==> config.mk <==
export PLATFORM = ihp-sg13g2
export DESIGN_NAME = con_sequencer
export DESIGN_NICKNAME = d
export VERILOG_FILES = /design/src/rtl/con_sequencer.sv
export SDC_FILE = /design/constraint.sdc
export NUM_CORES = 1
export LEC_CHECK = 0
export BUFFER_PORTS_ARGS = -buffer_cell sg13g2_buf_4
export CELL_PAD_IN_SITES_DETAIL_PLACEMENT = 0
export CELL_PAD_IN_SITES_GLOBAL_PLACEMENT = 1
export CORE_AREA = 20 20 103 106
export CTS_CLUSTER_DIAMETER = 200
export DETAILED_ROUTE_END_ITERATION = 10
export DIE_AREA = 0 0 123 126
export PLACE_DENSITY_LB_ADDON = 0.1
export SLEW_MARGIN = 20
export SYNTH_ARGS = -nofsm -noshare
export SYNTH_HDL_FRONTEND = slang
export SYNTH_SLANG_ARGS = --single-unit
export TNS_END_PERCENT = 100
==> constraint.sdc <==
create_clock -name clk -period 4.1 [get_ports clk]
set_clock_uncertainty 0.15 [all_clocks]
set_input_delay 0.615 -clock clk [delete_from_list [all_inputs] [get_ports clk]]
set_output_delay 0.615 -clock clk [all_outputs]
set_load 0.01 [all_outputs]
==> src/rtl/con_sequencer.sv <==
// Control sequencer for a small accumulator-style CPU: fetch/execute FSM that
// decodes the instruction register into datapath strobes with handshake stalls.
module con_sequencer #(
    parameter int DATA_W = 8,
    parameter int REG_AW = 2,
    parameter int CNT_W  = 16
) (
    input  logic              clk,
    input  logic              rst_n,
    input  logic [DATA_W-1:0] ir,
    input  logic              z,
    input  logic              c,
    input  logic              mem_ready,
    input  logic              in_valid,
    input  logic              out_ready,
    input  logic              step_mode,
    input  logic              step,
    output logic [REG_AW-1:0] reg_ra,
    output logic [REG_AW-1:0] reg_wa,
    output logic [1:0]        madd,
    output logic [3:0]        alu_s,
    output logic              pc_ld,
    output logic              pc_inc,
    output logic              ir_ld,
    output logic              ram_dl,
    output logic              ram_xl,
    output logic              alu_m,
    output logic              cf_en,
    output logic              zf_en,
    output logic              shi_fbus,
    output logic              shi_frbus,
    output logic              shi_flbus,
    output logic              in_en,
    output logic              out_en,
    output logic              reg_we,
    output logic              halted,
    output logic [2:0]        state,
    output logic [CNT_W-1:0]  retired
);

    typedef enum logic [2:0] {
        ST_RST   = 3'd0,
        ST_PAUSE = 3'd1,
        ST_FETCH = 3'd2,
        ST_EXEC  = 3'd3,
        ST_HALT  = 3'd4
    } state_t;

    localparam logic [3:0] OP_NOP  = 4'h0;
    localparam logic [3:0] OP_MOVA = 4'h1;
    localparam logic [3:0] OP_MOVB = 4'h2;
    localparam logic [3:0] OP_MOVC = 4'h3;
    localparam logic [3:0] OP_ADD  = 4'h4;
    localparam logic [3:0] OP_SUB  = 4'h5;
    localparam logic [3:0] OP_AND  = 4'h6;
    localparam logic [3:0] OP_NOT  = 4'h7;
    localparam logic [3:0] OP_RSR  = 4'h8;
    localparam logic [3:0] OP_RSL  = 4'h9;
    localparam logic [3:0] OP_JMP  = 4'hA;
    localparam logic [3:0] OP_JZ   = 4'hB;
    localparam logic [3:0] OP_JC   = 4'hC;
    localparam logic [3:0] OP_IN   = 4'hD;
    localparam logic [3:0] OP_OUT  = 4'hE;
    localparam logic [3:0] OP_HALT = 4'hF;

    state_t            state_q, state_d;
    logic              step_pend_q;
    logic [CNT_W-1:0]  retired_q;
    logic              z_q, c_q;
    logic              exec_cont_q;
    logic              exec_done;
    logic              z_eff, c_eff;
    logic              jump_taken;
    logic [3:0]        opcode;

    assign opcode  = ir[DATA_W-1 -: 4];
    assign reg_ra  = ir[REG_AW-1:0];
    assign reg_wa  = ir[2*REG_AW-1:REG_AW];
    assign alu_s   = opcode;
    assign state   = state_q;
    assign halted  = (state_q == ST_HALT);
    assign retired = retired_q;

    // Flags are live in the first EXEC cycle and frozen for any stall cycles after it
    assign z_eff = exec_cont_q ? z_q : z;
    assign c_eff = exec_cont_q ? c_q : c;
    assign jump_taken = (opcode == OP_JMP) ||
                        ((opcode == OP_JZ) && z_eff) ||
                        ((opcode == OP_JC) && c_eff);

    always_comb begin
        state_d   = state_q;
        exec_done = 1'b0;
        madd      = 2'b00;
        pc_ld     = 1'b0;
        pc_inc    = 1'b0;
        ir_ld     = 1'b0;
        ram_dl    = 1'b0;
        ram_xl    = 1'b0;
        alu_m     = 1'b0;
        cf_en     = 1'b0;
        zf_en     = 1'b0;
        shi_fbus  = 1'b0;
        shi_frbus = 1'b0;
        shi_flbus = 1'b0;
        in_en     = 1'b0;
        out_en    = 1'b0;
        reg_we    = 1'b1;

        case (state_q)
            ST_RST: begin
                state_d = step_mode ? ST_PAUSE : ST_FETCH;
            end
            ST_PAUSE: begin
                if (step_pend_q) state_d = ST_FETCH;
            end
            ST_FETCH: begin
                ram_dl = 1'b1;
                if (mem_ready) begin
                    ir_ld   = 1'b1;
                    pc_inc  = 1'b1;
                    state_d = ST_EXEC;
                end
            end
            ST_EXEC: begin
                case (opcode)
                    OP_NOP, OP_HALT: exec_done = 1'b1;
                    OP_MOVA: begin
                        shi_fbus  = 1'b1;
                        reg_we    = 1'b0;
                        exec_done = 1'b1;
                    end
                    OP_ADD, OP_SUB: begin
                        shi_fbus  = 1'b1;
                        alu_m     = 1'b1;
                        reg_we    = 1'b0;
                        cf_en     = 1'b1;
                        zf_en     = 1'b1;
                        exec_done = 1'b1;
                    end
                    OP_AND, OP_NOT: begin
                        shi_fbus  = 1'b1;
                        alu_m     = 1'b1;
                        reg_we    = 1'b0;
                        exec_done = 1'b1;
                    end
                    OP_RSR: begin
                        shi_frbus = 1'b1;
                        alu_m     = 1'b1;
                        reg_we    = 1'b0;
                        cf_en     = 1'b1;
                        exec_done = 1'b1;
                    end
                    OP_RSL: begin
                        shi_flbus = 1'b1;
                        alu_m     = 1'b1;
                        reg_we    = 1'b0;
                        cf_en     = 1'b1;
                        exec_done = 1'b1;
                    end
                    OP_MOVB: begin
                        madd      = 2'b10;
                        ram_xl    = 1'b1;
                        exec_done = mem_ready;
                    end
                    OP_MOVC: begin
                        madd      = 2'b01;
                        ram_dl    = 1'b1;
                        reg_we    = ~mem_ready;
                        exec_done = mem_ready;
                    end
                    OP_JMP, OP_JZ, OP_JC: begin
                        if (jump_taken) begin
                            ram_dl    = 1'b1;
                            pc_ld     = mem_ready;
                            exec_done = mem_ready;
                        end else begin
                            pc_inc    = 1'b1;
                            exec_done = 1'b1;
                        end
                    end
                    OP_IN: begin
                        in_en     = in_valid;
                        reg_we    = ~in_valid;
                        exec_done = in_valid;
                    end
                    OP_OUT: begin
                        alu_m     = 1'b1;
                        shi_fbus  = 1'b1;
                        out_en    = 1'b1;
                        exec_done = out_ready;
                    end
                    default: exec_done = 1'b1;
                endcase
                if (exec_done) begin
                    if (opcode == OP_HALT) state_d = ST_HALT;
                    else                   state_d = step_mode ? ST_PAUSE : ST_FETCH;
                end
            end
            ST_HALT: begin
                state_d = ST_HALT;
            end
            default: begin
                state_d = ST_RST;
            end
        endcase
    end

    always_ff @(posedge clk or negedge rst_n) begin
        if (!rst_n) begin
            state_q     <= ST_RST;
            step_pend_q <= 1'b0;
            retired_q   <= '0;
            z_q         <= 1'b0;
            c_q         <= 1'b0;
            exec_cont_q <= 1'b0;
        end else begin
            state_q     <= state_d;
            // A new step request wins over the clear issued when leaving PAUSE
            step_pend_q <= step ||
                           (step_pend_q && !((state_q == ST_PAUSE) && (state_d == ST_FETCH)));
            retired_q   <= retired_q + {{(CNT_W-1){1'b0}}, exec_done};
            exec_cont_q <= (state_q == ST_EXEC) && !exec_done;
            if ((state_q == ST_EXEC) && !exec_cont_q) begin
                z_q <= z;
                c_q <= c;
            end
        end
    end

endmodule

Word level (Yosys, flattened, before mapping)
Index checks and enable logic that the tools add are counted.
{"block": "word_totals", "ff_bits": 23, "inputBits": 17, "out_inout_bits": 44, "wordCells": 96}
{"block": "classes", "addsub": 1, "eq_ne": 20, "mux": 45, "bitwise": 2, "n_reduce_logical": 22}
{"cell": "$eq A4 B4 Y1 const B", "n": 8}
{"cell": "$mux W1", "n": 32}
{"cell": "$add A16 B1 Y16", "n": 1}
{"cell": "$eq A4 B3 Y1 const B", "n": 4}
{"cell": "$pmux W3 S5", "n": 1}
{"cell": "$reduce_or A7 Y1", "n": 2}
{"cell": "$mux W3", "n": 4}
{"cell": "$eq A3 B2 Y1 const B", "n": 3}
{"cell": "$reduce_or A9 Y1", "n": 1}
{"cell": "$eq A4 B2 Y1 const B", "n": 2}
{"cell": "$logic_and A1 B1 Y1", "n": 6}
{"cell": "$pmux W1 S2", "n": 3}
{"cell": "$reduce_or A6 Y1", "n": 1}
{"cell": "$pmux W1 S5", "n": 1}
{"cell": "$eq A4 B1 Y1 const B", "n": 1}
{"cell": "$logic_not A4 Y1", "n": 1}
{"cell": "$mux W2", "n": 2}
{"cell": "$pmux W2 S2", "n": 1}
{"cell": "$reduce_or A2 Y1", "n": 2}
{"cell": "$reduce_or A4 Y1", "n": 1}
{"cell": "$eq A3 B1 Y1 const B", "n": 1}
{"cell": "$eq A3 B3 Y1 const B", "n": 1}
{"cell": "$logic_not A1 Y1", "n": 3}
{"cell": "$logic_not A3 Y1", "n": 1}
{"cell": "4 further kinds", "n": 7}

Depth between registers and ports, before layout
Gate-level depths: netlist (run 1).
{"block": "logic_depth", "word_depth": 14, "depth_mapped": 8, "depth_no_buf": 5}

Worst setup path before layout (run 1)
No wires, ideal clock.
{"block": "synth_timing", "kind": "input to output", "startpoint": "input ir[5]", "endpoint": "output madd[1]", "arrival_time_ns": 1.215, "t_required_ns": 3.335, "path_slack_ns": 2.120, "stages": 4, "cell_sequence": "buf_1 -> nand2_1 -> nor4_1 -> buf_1"}
{"block": "synth_via", "elab_chain_cells": 3, "elab_cells_between_ends": 4, "classes_between": "eq/ne (2); mux (2)"}
{"element": "start, declared", "line_no": "10", "source": "input logic [DATA_W-1:0] ir,"}
{"element": "$eq A4 B2 Y1", "line_no": "126", "source": "case (opcode)"}
{"element": "$pmux W2 S2 *", "line_no": "126"}
{"element": "$mux W2 *", "line_no": "110", "source": "case (state_q)"}
{"element": "end, declared", "line_no": "20", "source": "output logic [1:0] madd,"}
Mark *: on every way between the ends. The rest lies on a longest branch, timed or not.

Worst setup path in the final report (run 1)
{"block": "layout_timing", "startpoint": "input ir[5]", "endpoint": "output ram_dl"}
{"block": "layout_via", "elab_chain_cells": 7, "elab_cells_between_ends": 12, "classes_between": "eq/ne (4); mux (3); reduce/logical (5)"}
{"element": "$eq A4 B4 Y1", "line_no": "88, 126"}
{"element": "$logic_and A1 B1 Y1", "line_no": "88", "source": "((opcode == OP_JZ) && z_eff) ||"}
{"element": "$logic_or A1 B1 Y1", "line_no": "87", "source": "assign jump_taken = (opcode == OP_JMP) ||"}
{"element": "$logic_or A1 B1 Y1", "line_no": "88"}
{"element": "$mux W1", "line_no": "173", "source": "if (jump_taken) begin"}
{"element": "$pmux W1 S2 *", "line_no": "126"}
{"element": "$pmux W1 S2 *", "line_no": "110"}
{"element": "end, declared", "line_no": "25", "source": "output logic ram_dl,"}
Marks and branches as above.

==> results.json, run 1 <==
{
  "finalCriticalPeriod_ns": 2.35,
  "finalMaxSlewViolations": 0,
  "dp_hpwl_mm": 5.07,
  "num_vias": 1448,
  "required_ns": 3.34,
  "rows": 22,
  "fmax_mhz": 425,
  "wirelength_mm": 6.27,
  "path_max_fanout": 8,
  "ff2ff_setup_slack_ns": 2.43,
  "critPathKind": "in -> out",
  "post-route-util": 0.512,
  "yosysUniqueCellTypes": 29,
  "avgViaCountPerCell": 6.03,
  "hold_ws_ns": 0.137,
  "syn_avg_cell_area_um2": 14.8,
  "min_path_cells": 1,
  "syn_to_final_growth_pct": 27.6,
  "hold_path.class": "reg -> reg",
  "synth_ff_type": "dfrbpq_1",
  "r2r_end": "retired[14]",
  "initialDrtViolationCount": 61,
  "grt_usage": 0.0578,
  "netlist_instances": 186,
  "end_kind": "primary output",
  "grt_pass1_vias": 1512,
  "antenna_cells": 0,
  "clockBufferDepth": 2,
  "cts_buffers": 5,
  "min_to": "retired[15]",
  "cts_resized": 0,
  "synth_area_um2": 2760,
  "start_util": 0.401,
  "gp_congestion": 0.497,
  "htreeDepth": 2,
  "metal3_length_mm": 2.56,
  "cts_setup_buffers": 0,
  "dr.max_layer_used": "Metal4",
  "layout.nets": 258,
  "maxSlewHeadroom": 0.855,
  "maxCapViolCount": 0,
  "worstPathArrival_ns": 1.59,
  "dpl_cell_area_um2": 3440,
  "dieArea_um2": 15500,
  "metal4_length_um": 53,
  "synth_nets": 203,
  "drtAntennaViolNets": 0,
  "r2r_cells": 7,
  "clk_pin_slew_worst_paths_ns": 0.04,
  "drv_fanout": 0,
  "holdBufCountCts": 0,
  "finalSetupViolations": 0,
  "r2r-start": "exec_cont_q",
  "drive_gt1_frac": 0.246,
  "grt_overflow": 0,
  "routedLengthmetal2_mm": 3.65,
  "layout_commonest_cell": "buf_4",
  "min_period_over_period": 0.574,
  "rsz0062_at_grt": "false",
  "core_um2": 6870,
  "antenna_found_initial": 0,
  "synth_seq_cells": 23,
  "leakagePower_nw": 232,
  "grt_max_degree": 9,
  "powerDensity_nw_per_um2": 269,
  "cts_tree": "built",
  "yosys_warnings": 1,
  "hold_path_startpoint": "retired[15]",
  "fp.dieH_um": 126,
  "grt_pass1_wl_mm": 10.1,
  "taps": 0,
  "hold_viol_final": 0,
  "max_slew.worst_pin.slew_ns": 0.364,
  "clock-sinks": 23,
  "final_cell_mix": "57 x buf_4, 25 x a21oi_1, 23 x dfrbpq_1",
  "tns_ns": 0,
  "fillers": 402,
  "remaining_drc_errors": 0,
  "port_buffers": 52,
  "cts.root.buffer_cell": "buf_4",
  "io_pins": 61,
  "fin_area_um2": 3520,
  "die_w_um": 123,
  "dr.pass1.iters": 4,
  "worst_setup_path_start_kind": "input pin",
  "irDropWorstVdd_uv": 1830,
  "status": "finished, final reports clean",
  "yosysSeqAreaShare": 0.409,
  "clk_latency_ns": 0.20,
  "post_drt_wl_per_cell_um": 26.1
}
## flip-flops by register name, indices dropped and copies added, names as in the netlist
| name | flops |
|---|---|
| z_q | 1 |
| step_pend_q | 1 |
| c_q | 1 |
| retired | 16 |
| exec_cont_q | 1 |
| state | 3 |
## final cells by class
type                            count  area (um^2)  share of cell area
Clock buffer                        5         72.6              0.0206
Clock inverter                      1         5.44             0.00155
Inverter                            9         49.0              0.0139
Multi-Input combinational cell    135         1400               0.398
Sequential cell                    23         1130               0.320
Timing Repair Buffer               67          864               0.245
## per-stage QoR
stage,instances,worst slack (ns),total power (W)
floorplan,186,2.12,0.000677
global placement,234,1.78,0.000850
detailed placement,234,1.76,0.000855
CTS,240,1.76,0.000955
global route,240,1.60,0.000998
finish,240,1.75,0.000945
## power by group
group / internal [W] / switching (W) / total [W]
sequential: 0.000428 / 0.0000606 / 0.000489
clock: 0.0000458 / 0.0000520 / 0.0000980
combinational: 0.000194 / 0.000164 / 0.000358
## critical path, cell delays in order
cell     delay (ns)
buf_4          0.07
buf_1          0.14
buf_1          0.19
nand3_1        0.18
o21ai_1        0.13
nor2_1         0.05
nor2_1         0.09
buf_4          0.12
## routing by layer
metal,vias to the layer above,GRT usage
Metal5,-,0
Metal4,0,0
Metal3,21,0.0831
Metal2,663,0.159
Metal1,764,-
## worst max-delay path by stage
| stage | from | to | slack, ns |
|---|---|---|---|
| after floorplan | ir[5] | madd[1] | 2.12 |
| after global placement | ir[6] | ram_dl | 1.78 |
| after detailed placement | ir[5] | pc_inc | 1.76 |
| after CTS | ir[5] | ram_dl | 1.76 |
| after global routing | ir[5] | ram_dl | 1.60 |
| final | ir[5] | ram_dl | 1.75 |
## kinds of logic after synthesis
group	Yosys count	synth area share
compound gates	41	0.145
xor+xnor	17	0.0895
buf+inv	28	0.0830
flops	23	0.409
mux	4	0.0263
simple gates	73	0.248
## Yosys cell counts (3+ instances only)
master | n | area, um^2
and2_1 | 8 | 72.6
nor2b_1 | 3 | 27.2
buf_1 | 13 | 94.3
mux2_1 | 4 | 72.6
nand3_1 | 7 | 63.5
nand2b_1 | 7 | 63.5
inv_1 | 9 | 49.0
o21ai_1 | 8 | 72.6
dfrbpq_1 | 23 | 1130
a21o_1 | 3 | 38.1
and3_1 | 3 | 38.1
a21oi_1 | 25 | 227
xor2_1 | 15 | 218
buf_4 | 3 | 43.5
nand4_1 | 7 | 76.2
a22oi_1 | 3 | 32.5
nor3_1 | 5 | 45.4
nand2_1 | 11 | 79.8
nor2_1 | 12 | 87.1
nor4_1 | 4 | 43.5
No activity file was read; power rests on OpenSTA's default activity.
==> run 2, diff against run 1 <==
--- a/config.mk
+++ b/config.mk
@@ -8,10 +8,10 @@
 export BUFFER_PORTS_ARGS = -buffer_cell sg13g2_buf_4
 export CELL_PAD_IN_SITES_DETAIL_PLACEMENT = 0
 export CELL_PAD_IN_SITES_GLOBAL_PLACEMENT = 1
-export CORE_AREA = 20 20 103 106
+export CORE_AREA = 20 20 106 109
 export CTS_CLUSTER_DIAMETER = 200
 export DETAILED_ROUTE_END_ITERATION = 10
-export DIE_AREA = 0 0 123 126
+export DIE_AREA = 0 0 126 129
 export PLACE_DENSITY_LB_ADDON = 0.1
 export SLEW_MARGIN = 20
 export SYNTH_ARGS = -nofsm -noshare
==> constraint.sdc (replaced) <==
create_clock -name clk -period 2.35 [get_ports clk]
set_clock_uncertainty 0.15 [all_clocks]
set_input_delay 0.3525 -clock clk [delete_from_list [all_inputs] [get_ports clk]]
set_output_delay 0.3525 -clock clk [all_outputs]
set_load 0.01 [all_outputs]
==> run 2 against run 1 <==
Utilization decreased by 1.8 points. Flip-flop and latch count is the same. First-iteration DRC count is 41% lower. Critical path type is now reg -> out. Largest power group unchanged.
==> results.json, run 2 (synthesized netlist as in run 1, its figures left out) <==
{
  "fmax_mhz": 533,
  "syn_to_final_growth_pct": 27.5,
  "use_metal4": 0,
  "maxSlewHeadroom": 0.856,
  "layout.nets": 257,
  "critPathKind": "reg -> out",
  "port_buffers": 52,
  "clock-sinks": 23,
  "antenna_found_initial": 0,
  "post_drt_wl_per_cell_um": 25.7,
  "hold_path.class": "reg -> reg",
  "drtAntennaViolNets": 0,
  "finalSetupViolations": 0,
  "rows": 22,
  "clockBufferDepth": 2,
  "end_kind": "primary output",
  "gp_congestion": 0.499,
  "num_vias": 1383,
  "hold_viol_final": 0,
  "drv_fanout": 0,
  "irDropWorstVdd_uv": 5140,
  "dr.pass1.iters": 4,
  "path_max_fanout": 8,
  "worst_slack_ns": 0.472,
  "holdBufCountCts": 0,
  "grt_usage": 0.0543,
  "antenna_cells": 0,
  "fin_area_um2": 3510,
  "grt_overflow": 0,
  "remaining_drc_errors": 0,
  "grtUsagemetal3": 0.0851,
  "status": "finished, final reports clean",
  "final_cell_mix": "57 x buf_4, 25 x a21oi_1, 23 x dfrbpq_1",
  "grt_pass1_vias": 1532,
  "start_util": 0.388,
  "tns_ns": 0,
  "grt_pass1_wl_mm": 9.79,
  "powerDensity_nw_per_um2": 469,
  "drive_gt1_frac": 0.251,
  "required_ns": 1.85,
  "finalCriticalPeriod_ns": 1.88,
  "cts_tree": "built",
  "core_um2": 7110,
  "largest_reg_flops": 16,
  "dieArea_um2": 16300,
  "seqCellArea_um2": 1130,
  "leakagePower_nw": 245,
  "htreeDepth": 2,
  "wirelength_mm": 6.14,
  "max_slew.worst_pin.slew_ns": 0.362,
  "cts_buffers": 5,
  "dpl_cell_area_um2": 3430,
  "die_w_um": 126,
  "clk_pin_slew_worst_paths_ns": 0.05,
  "io_pins": 61,
  "pre_cts_slack_ns": 0.421,
  "grt_max_degree": 9,
  "avgViaCountPerCell": 5.79,
  "taps": 0,
  "clk_latency_ns": 0.19,
  "finalMaxSlewViolations": 0,
  "use_metal2": 0.140,
  "maxCapViolCount": 0,
  "rsz0062_at_grt": "false",
  "worst_setup_path_start_kind": "flop",
  "cts.root.buffer_cell": "buf_4",
  "dp_hpwl_mm": 5.05,
  "busiest_layer": "Metal2",
  "multi_input_area_um2": 1400,
  "cts_setup_buffers": 0,
  "layout_commonest_cell": "buf_4",
  "fillers": 436,
  "fp.dieH_um": 129,
  "cts_resized": 0,
  "initialDrtViolationCount": 36,
  "min_period_over_period": 0.799,
  "worstPathArrival_ns": 1.38
}
==> run 2: changes by cell type in the layout (fill, tap and decap cells not counted) <==
cell	change
buf_1	-2
buf_2	+1
==> run 2: through the flow <==
stage                     power (W)  hold WS [ns]  std cells  utilization
after floorplan             0.00118         0.131        186            -
after global placement      0.00149         0.123        233        0.483
after detailed placement    0.00150         0.123        233        0.483
after CTS                   0.00167         0.139        239        0.494
after global routing        0.00175         0.155        239        0.494
final                       0.00165         0.136        239        0.494
==> run 2: worst max-delay path, stage by stage (launching register included) <==
cell	delay [ns]
dfrbpq_1	0.23
nor2b_1	0.13
nand2_1	0.24
buf_2	0.18
nor4_1	0.23
buf_4	0.17
==> run 2: area by class of cell <==
class,count,area share
Multi-Input combinational cell,135,0.399
Sequential cell,23,0.321
Timing Repair Buffer,66,0.244
Clock buffer,5,0.0207
Inverter,9,0.0139
Clock inverter,1,0.00155
==> run 2: metal layers <==
layer | wire [um] | share of wire
Metal4 | 22 | 0.0036
Metal5 | 0 | 0
Metal2 | 3510 | 0.57
Metal3 | 2610 | 0.42
==> run 2: path summary, 6_finish.rpt <==
kind	cells past startpoint	slack (ns)	startpoint	to
hold / removal	1	0.14	retired[15]	retired[15]
max in group asynchronous	3	1.38	rst_n	z_q
setup reg to reg	5	0.87	retired[0]	retired[10]
setup / recovery	5	0.47	state[2]	ram_xl
min in group asynchronous	1	0.20	rst_n	retired[8]
hold reg to reg	1	0.14	retired[15]	retired[15]
==> run 2: report_power, final <==
part	internal, W	switching, W	total (W)
Clock	0.0000798	0.0000863	0.000166
Combinational	0.000340	0.000286	0.000626
Sequential	0.000747	0.000106	0.000854
==> run 3, diff against run 2 <==
--- a/config.mk
+++ b/config.mk
@@ -5,13 +5,14 @@
 export SDC_FILE = /design/constraint.sdc
 export NUM_CORES = 1
 export LEC_CHECK = 0
+export ABC_AREA = 1
 export BUFFER_PORTS_ARGS = -buffer_cell sg13g2_buf_4
 export CELL_PAD_IN_SITES_DETAIL_PLACEMENT = 0
 export CELL_PAD_IN_SITES_GLOBAL_PLACEMENT = 1
-export CORE_AREA = 20 20 106 109
+export CORE_AREA = 20 20 103 106
 export CTS_CLUSTER_DIAMETER = 200
 export DETAILED_ROUTE_END_ITERATION = 10
-export DIE_AREA = 0 0 126 129
+export DIE_AREA = 0 0 123 126
 export PLACE_DENSITY_LB_ADDON = 0.1
 export SLEW_MARGIN = 20
 export SYNTH_ARGS = -nofsm -noshare
==> constraint.sdc (replaced) <==
create_clock -name clk -period 1.9 [get_ports clk]
set_clock_uncertainty 0.15 [all_clocks]
set_input_delay 0.285 -clock clk [delete_from_list [all_inputs] [get_ports clk]]
set_output_delay 0.285 -clock clk [all_outputs]
set_load 0.01 [all_outputs]
==> run 3 against run 2 <==
The run now ends with negative setup slack unresolved. Synthesized cell count fell by 11%. Area after synthesis fell by 11%. Highest routed layer unchanged. Critical endpoint is now retired[15]. Sequential share of layout area down 0.064 points. Global-route usage shrank 0.18 points. Via count is 4.1% lower. Largest power group unchanged.
==> results.json, run 3 <==
{
  "yosys.area.top_type_share": 0.458,
  "dieArea_um2": 15500,
  "cp_slowest_cell": "nand4_1",
  "yosysSeqAreaShare": 0.458,
  "drive_gt1_frac": 0.319,
  "post_drt_wl_per_cell_um": 21.6,
  "status": "complete, but fails checks",
  "grt_pass1_vias": 1469,
  "crit_family": "simple AND/OR/NAND/NOR gates",
  "hold_path.class": "in -> reg",
  "start_util": 0.358,
  "grt_overflow": 0,
  "critPathMaxStageDelay_ns": 0.15,
  "leakagePower_nw": 227,
  "hold_path_startpoint": "step",
  "post-route-util": 0.513,
  "taps": 0,
  "min_path_cells": 3,
  "total_power_w": 0.00157,
  "crit_chain": "buf_4, nand2_2, nor2_2, or2_1, nand2_2, nand2_2, nand4_1, nor3_2, nand4_1, nor3_2, nand4_1, buf_2, nor3_2, nand3_1, nand2_1",
  "die_w_um": 123,
  "busiest_layer": "Metal2",
  "clock-sinks": 23,
  "synth_top_area_cell": "dfrbpq_1",
  "powerDensity_nw_per_um2": 445,
  "end_kind": "flop",
  "hold_viol_final": 0,
  "avgViaCountPerCell": 5.16,
  "critPathBufInv": 2,
  "num_vias": 1326,
  "cts_tree": "built",
  "clk_pin_slew_worst_paths_ns": 0.04,
  "drtAntennaViolNets": 0,
  "fp.dieH_um": 126,
  "cts_buffers": 5,
  "r2r_end": "retired[15]",
  "worst_slack_ns": -0.0268,
  "ys_top_cells_by_count": "23 x dfrbpq_1, 23 x inv_1, 17 x nand2_1",
  "finalCriticalPeriod_ns": 1.93,
  "critPathKind": "in -> reg",
  "synth_nets": 182,
  "grt_pass1_wl_mm": 9.06,
  "fmax_mhz": 519,
  "irDropWorstVdd_uv": 4800,
  "layout_commonest_cell": "buf_4",
  "r2r-start": "exec_cont_q",
  "synth_area_um2": 2460,
  "largest_reg_flops": 16,
  "htreeDepth": 2,
  "grt_max_degree": 9,
  "grt_usage": 0.0524,
  "remaining_drc_errors": 0,
  "cts.root.buffer_cell": "buf_4",
  "syn_avg_cell_area_um2": 14.9,
  "max_slew.worst_pin.slew_ns": 0.240,
  "rows": 22,
  "path_max_fanout": 5,
  "r2r_cells": 17,
  "port_buffers": 52,
  "wirelength_mm": 5.56,
  "drv_fanout": 0,
  "min_period_over_period": 1.01,
  "required_ns": 1.82,
  "finalSetupViolations": 2,
  "clockBufferDepth": 2,
  "antenna_found_initial": 0,
  "core_um2": 6870,
  "io_pins": 61,
  "final_cell_mix": "57 x buf_4, 44 x buf_1, 22 x inv_1, 22 x dfrbpq_1, 14 x nor2_1",
  "worst_setup_path_start_kind": "input pin",
  "clk_latency_ns": 0.19,
  "gp_congestion": 0.522,
  "ff2ff_setup_slack_ns": -0.01,
  "worstPathArrival_ns": 1.85,
  "violations": "negative setup slack",
  "min_to": "step_pend_q",
  "grtUsagemetal3": 0.0876,
  "synth_ff_type": "dfrbpq_1",
  "use_metal2": 0.127,
  "layout.nets": 275,
  "syn_to_final_growth_pct": 43.4,
  "holdBufCountCts": 0,
  "use_metal4": 0,
  "ys_top_cells_by_area": "dfrbpq_1 46%, inv_1 5.1%, nand2_1 5.0%",
  "finalMaxSlewViolations": 0,
  "dp_hpwl_mm": 4.77,
  "maxSlewHeadroom": 0.904,
  "initialDrtViolationCount": 40,
  "antenna_cells": 0,
  "rsz0062_at_grt": "true",
  "yosysUniqueCellTypes": 27,
  "maxCapViolCount": 0,
  "dr.pass1.iters": 4,
  "synth_seq_cells": 23,
  "yosys_warnings": 1,
  "netlist_instances": 165
}
[run 3: cell count changes in the layout (fill, tap and decap cells not counted), moves of 7 or more]
cell     delta
xor2_1     -10
inv_1      +12
a21oi_1    -21
and2_1      -7
nand2_2    +10
buf_1      +31
[run 3: timing repair]
| item | CTS | global route |
|---|---|---|
| setup buffers | 0 | 4 |
| gates resized for setup | 1 | 7 |
| setup endpoints to repair | 1 | 7 |
| pin swaps | 0 | 6 |
[run 3: kinds of logic after synthesis]
| group | Yosys count | synth area share |
|---|---|---|
| simple gates | 78 | 0.295 |
| buf+inv | 37 | 0.108 |
| flops | 23 | 0.458 |
| compound gates | 15 | 0.0664 |
| xor+xnor | 11 | 0.0649 |
| mux | 1 | 0.00738 |
[run 3: per-stage QoR]
| step | worst slack (ns) | instances | hold slack, ns | setup TNS [ns] | instance area (um^2) |
|---|---|---|---|---|---|
| 3_5_place_dp | -0.180 | 247 | 0.138 | -0.631 | 3390 |
| 5_1_grt | -0.172 | 257 | 0.104 | -0.466 | 3530 |
| 6_report | -0.0268 | 257 | 0.103 | -0.0350 | 3530 |
| 2_1_floorplan | -0.213 | 165 | 0.118 | -0.662 | 2460 |
| 3_3_place_gp | -0.100 | 247 | 0.133 | -0.287 | 3390 |
| 4_1_cts | 0.00534 | 253 | 0.0960 | 0 | 3470 |
[run 3: area by class of cell]
type	count	area [um^2]
Sequential cell	23	1130
Inverter	26	151
Clock inverter	1	5.44
Timing Repair Buffer	97	1080
Multi-Input combinational cell	105	1090
Clock buffer	5	72.6
Fill cell	429	3340
[run 3: where the power goes]
group          internal (W)  switching [W]
Clock             0.0000986       0.000105
Combinational      0.000253       0.000239
Sequential         0.000812      0.0000606
[run 3: worst max-delay path by stage]
stage | startpoint | end | slack (ns) | cells after the start
2_1_floorplan | ir[7] | retired[15] | -0.21 | 15
3_3_place_gp | ir[7] | retired[14] | -0.10 | 15
3_5_place_dp | ir[7] | retired[15] | -0.18 | 16
4_1_cts | exec_cont_q | retired[15] | 0.005 | 17
5_1_grt | exec_cont_q | retired[15] | -0.17 | 17
6_report | ir[7] | retired[15] | -0.03 | 15
[run 3: per-layer routing]
metal	wire, um	up-vias	part of all wire
Metal4	34	0	0.0061
Metal1	-	737	-
Metal3	2550	8	0.46
Metal2	2970	581	0.53
Metal5	0	-	0
[run 3: worst min-delay path: stages]
cell and delay [ns]:
buf_4 0.06, inv_1 0.03, o21ai_1 0.04
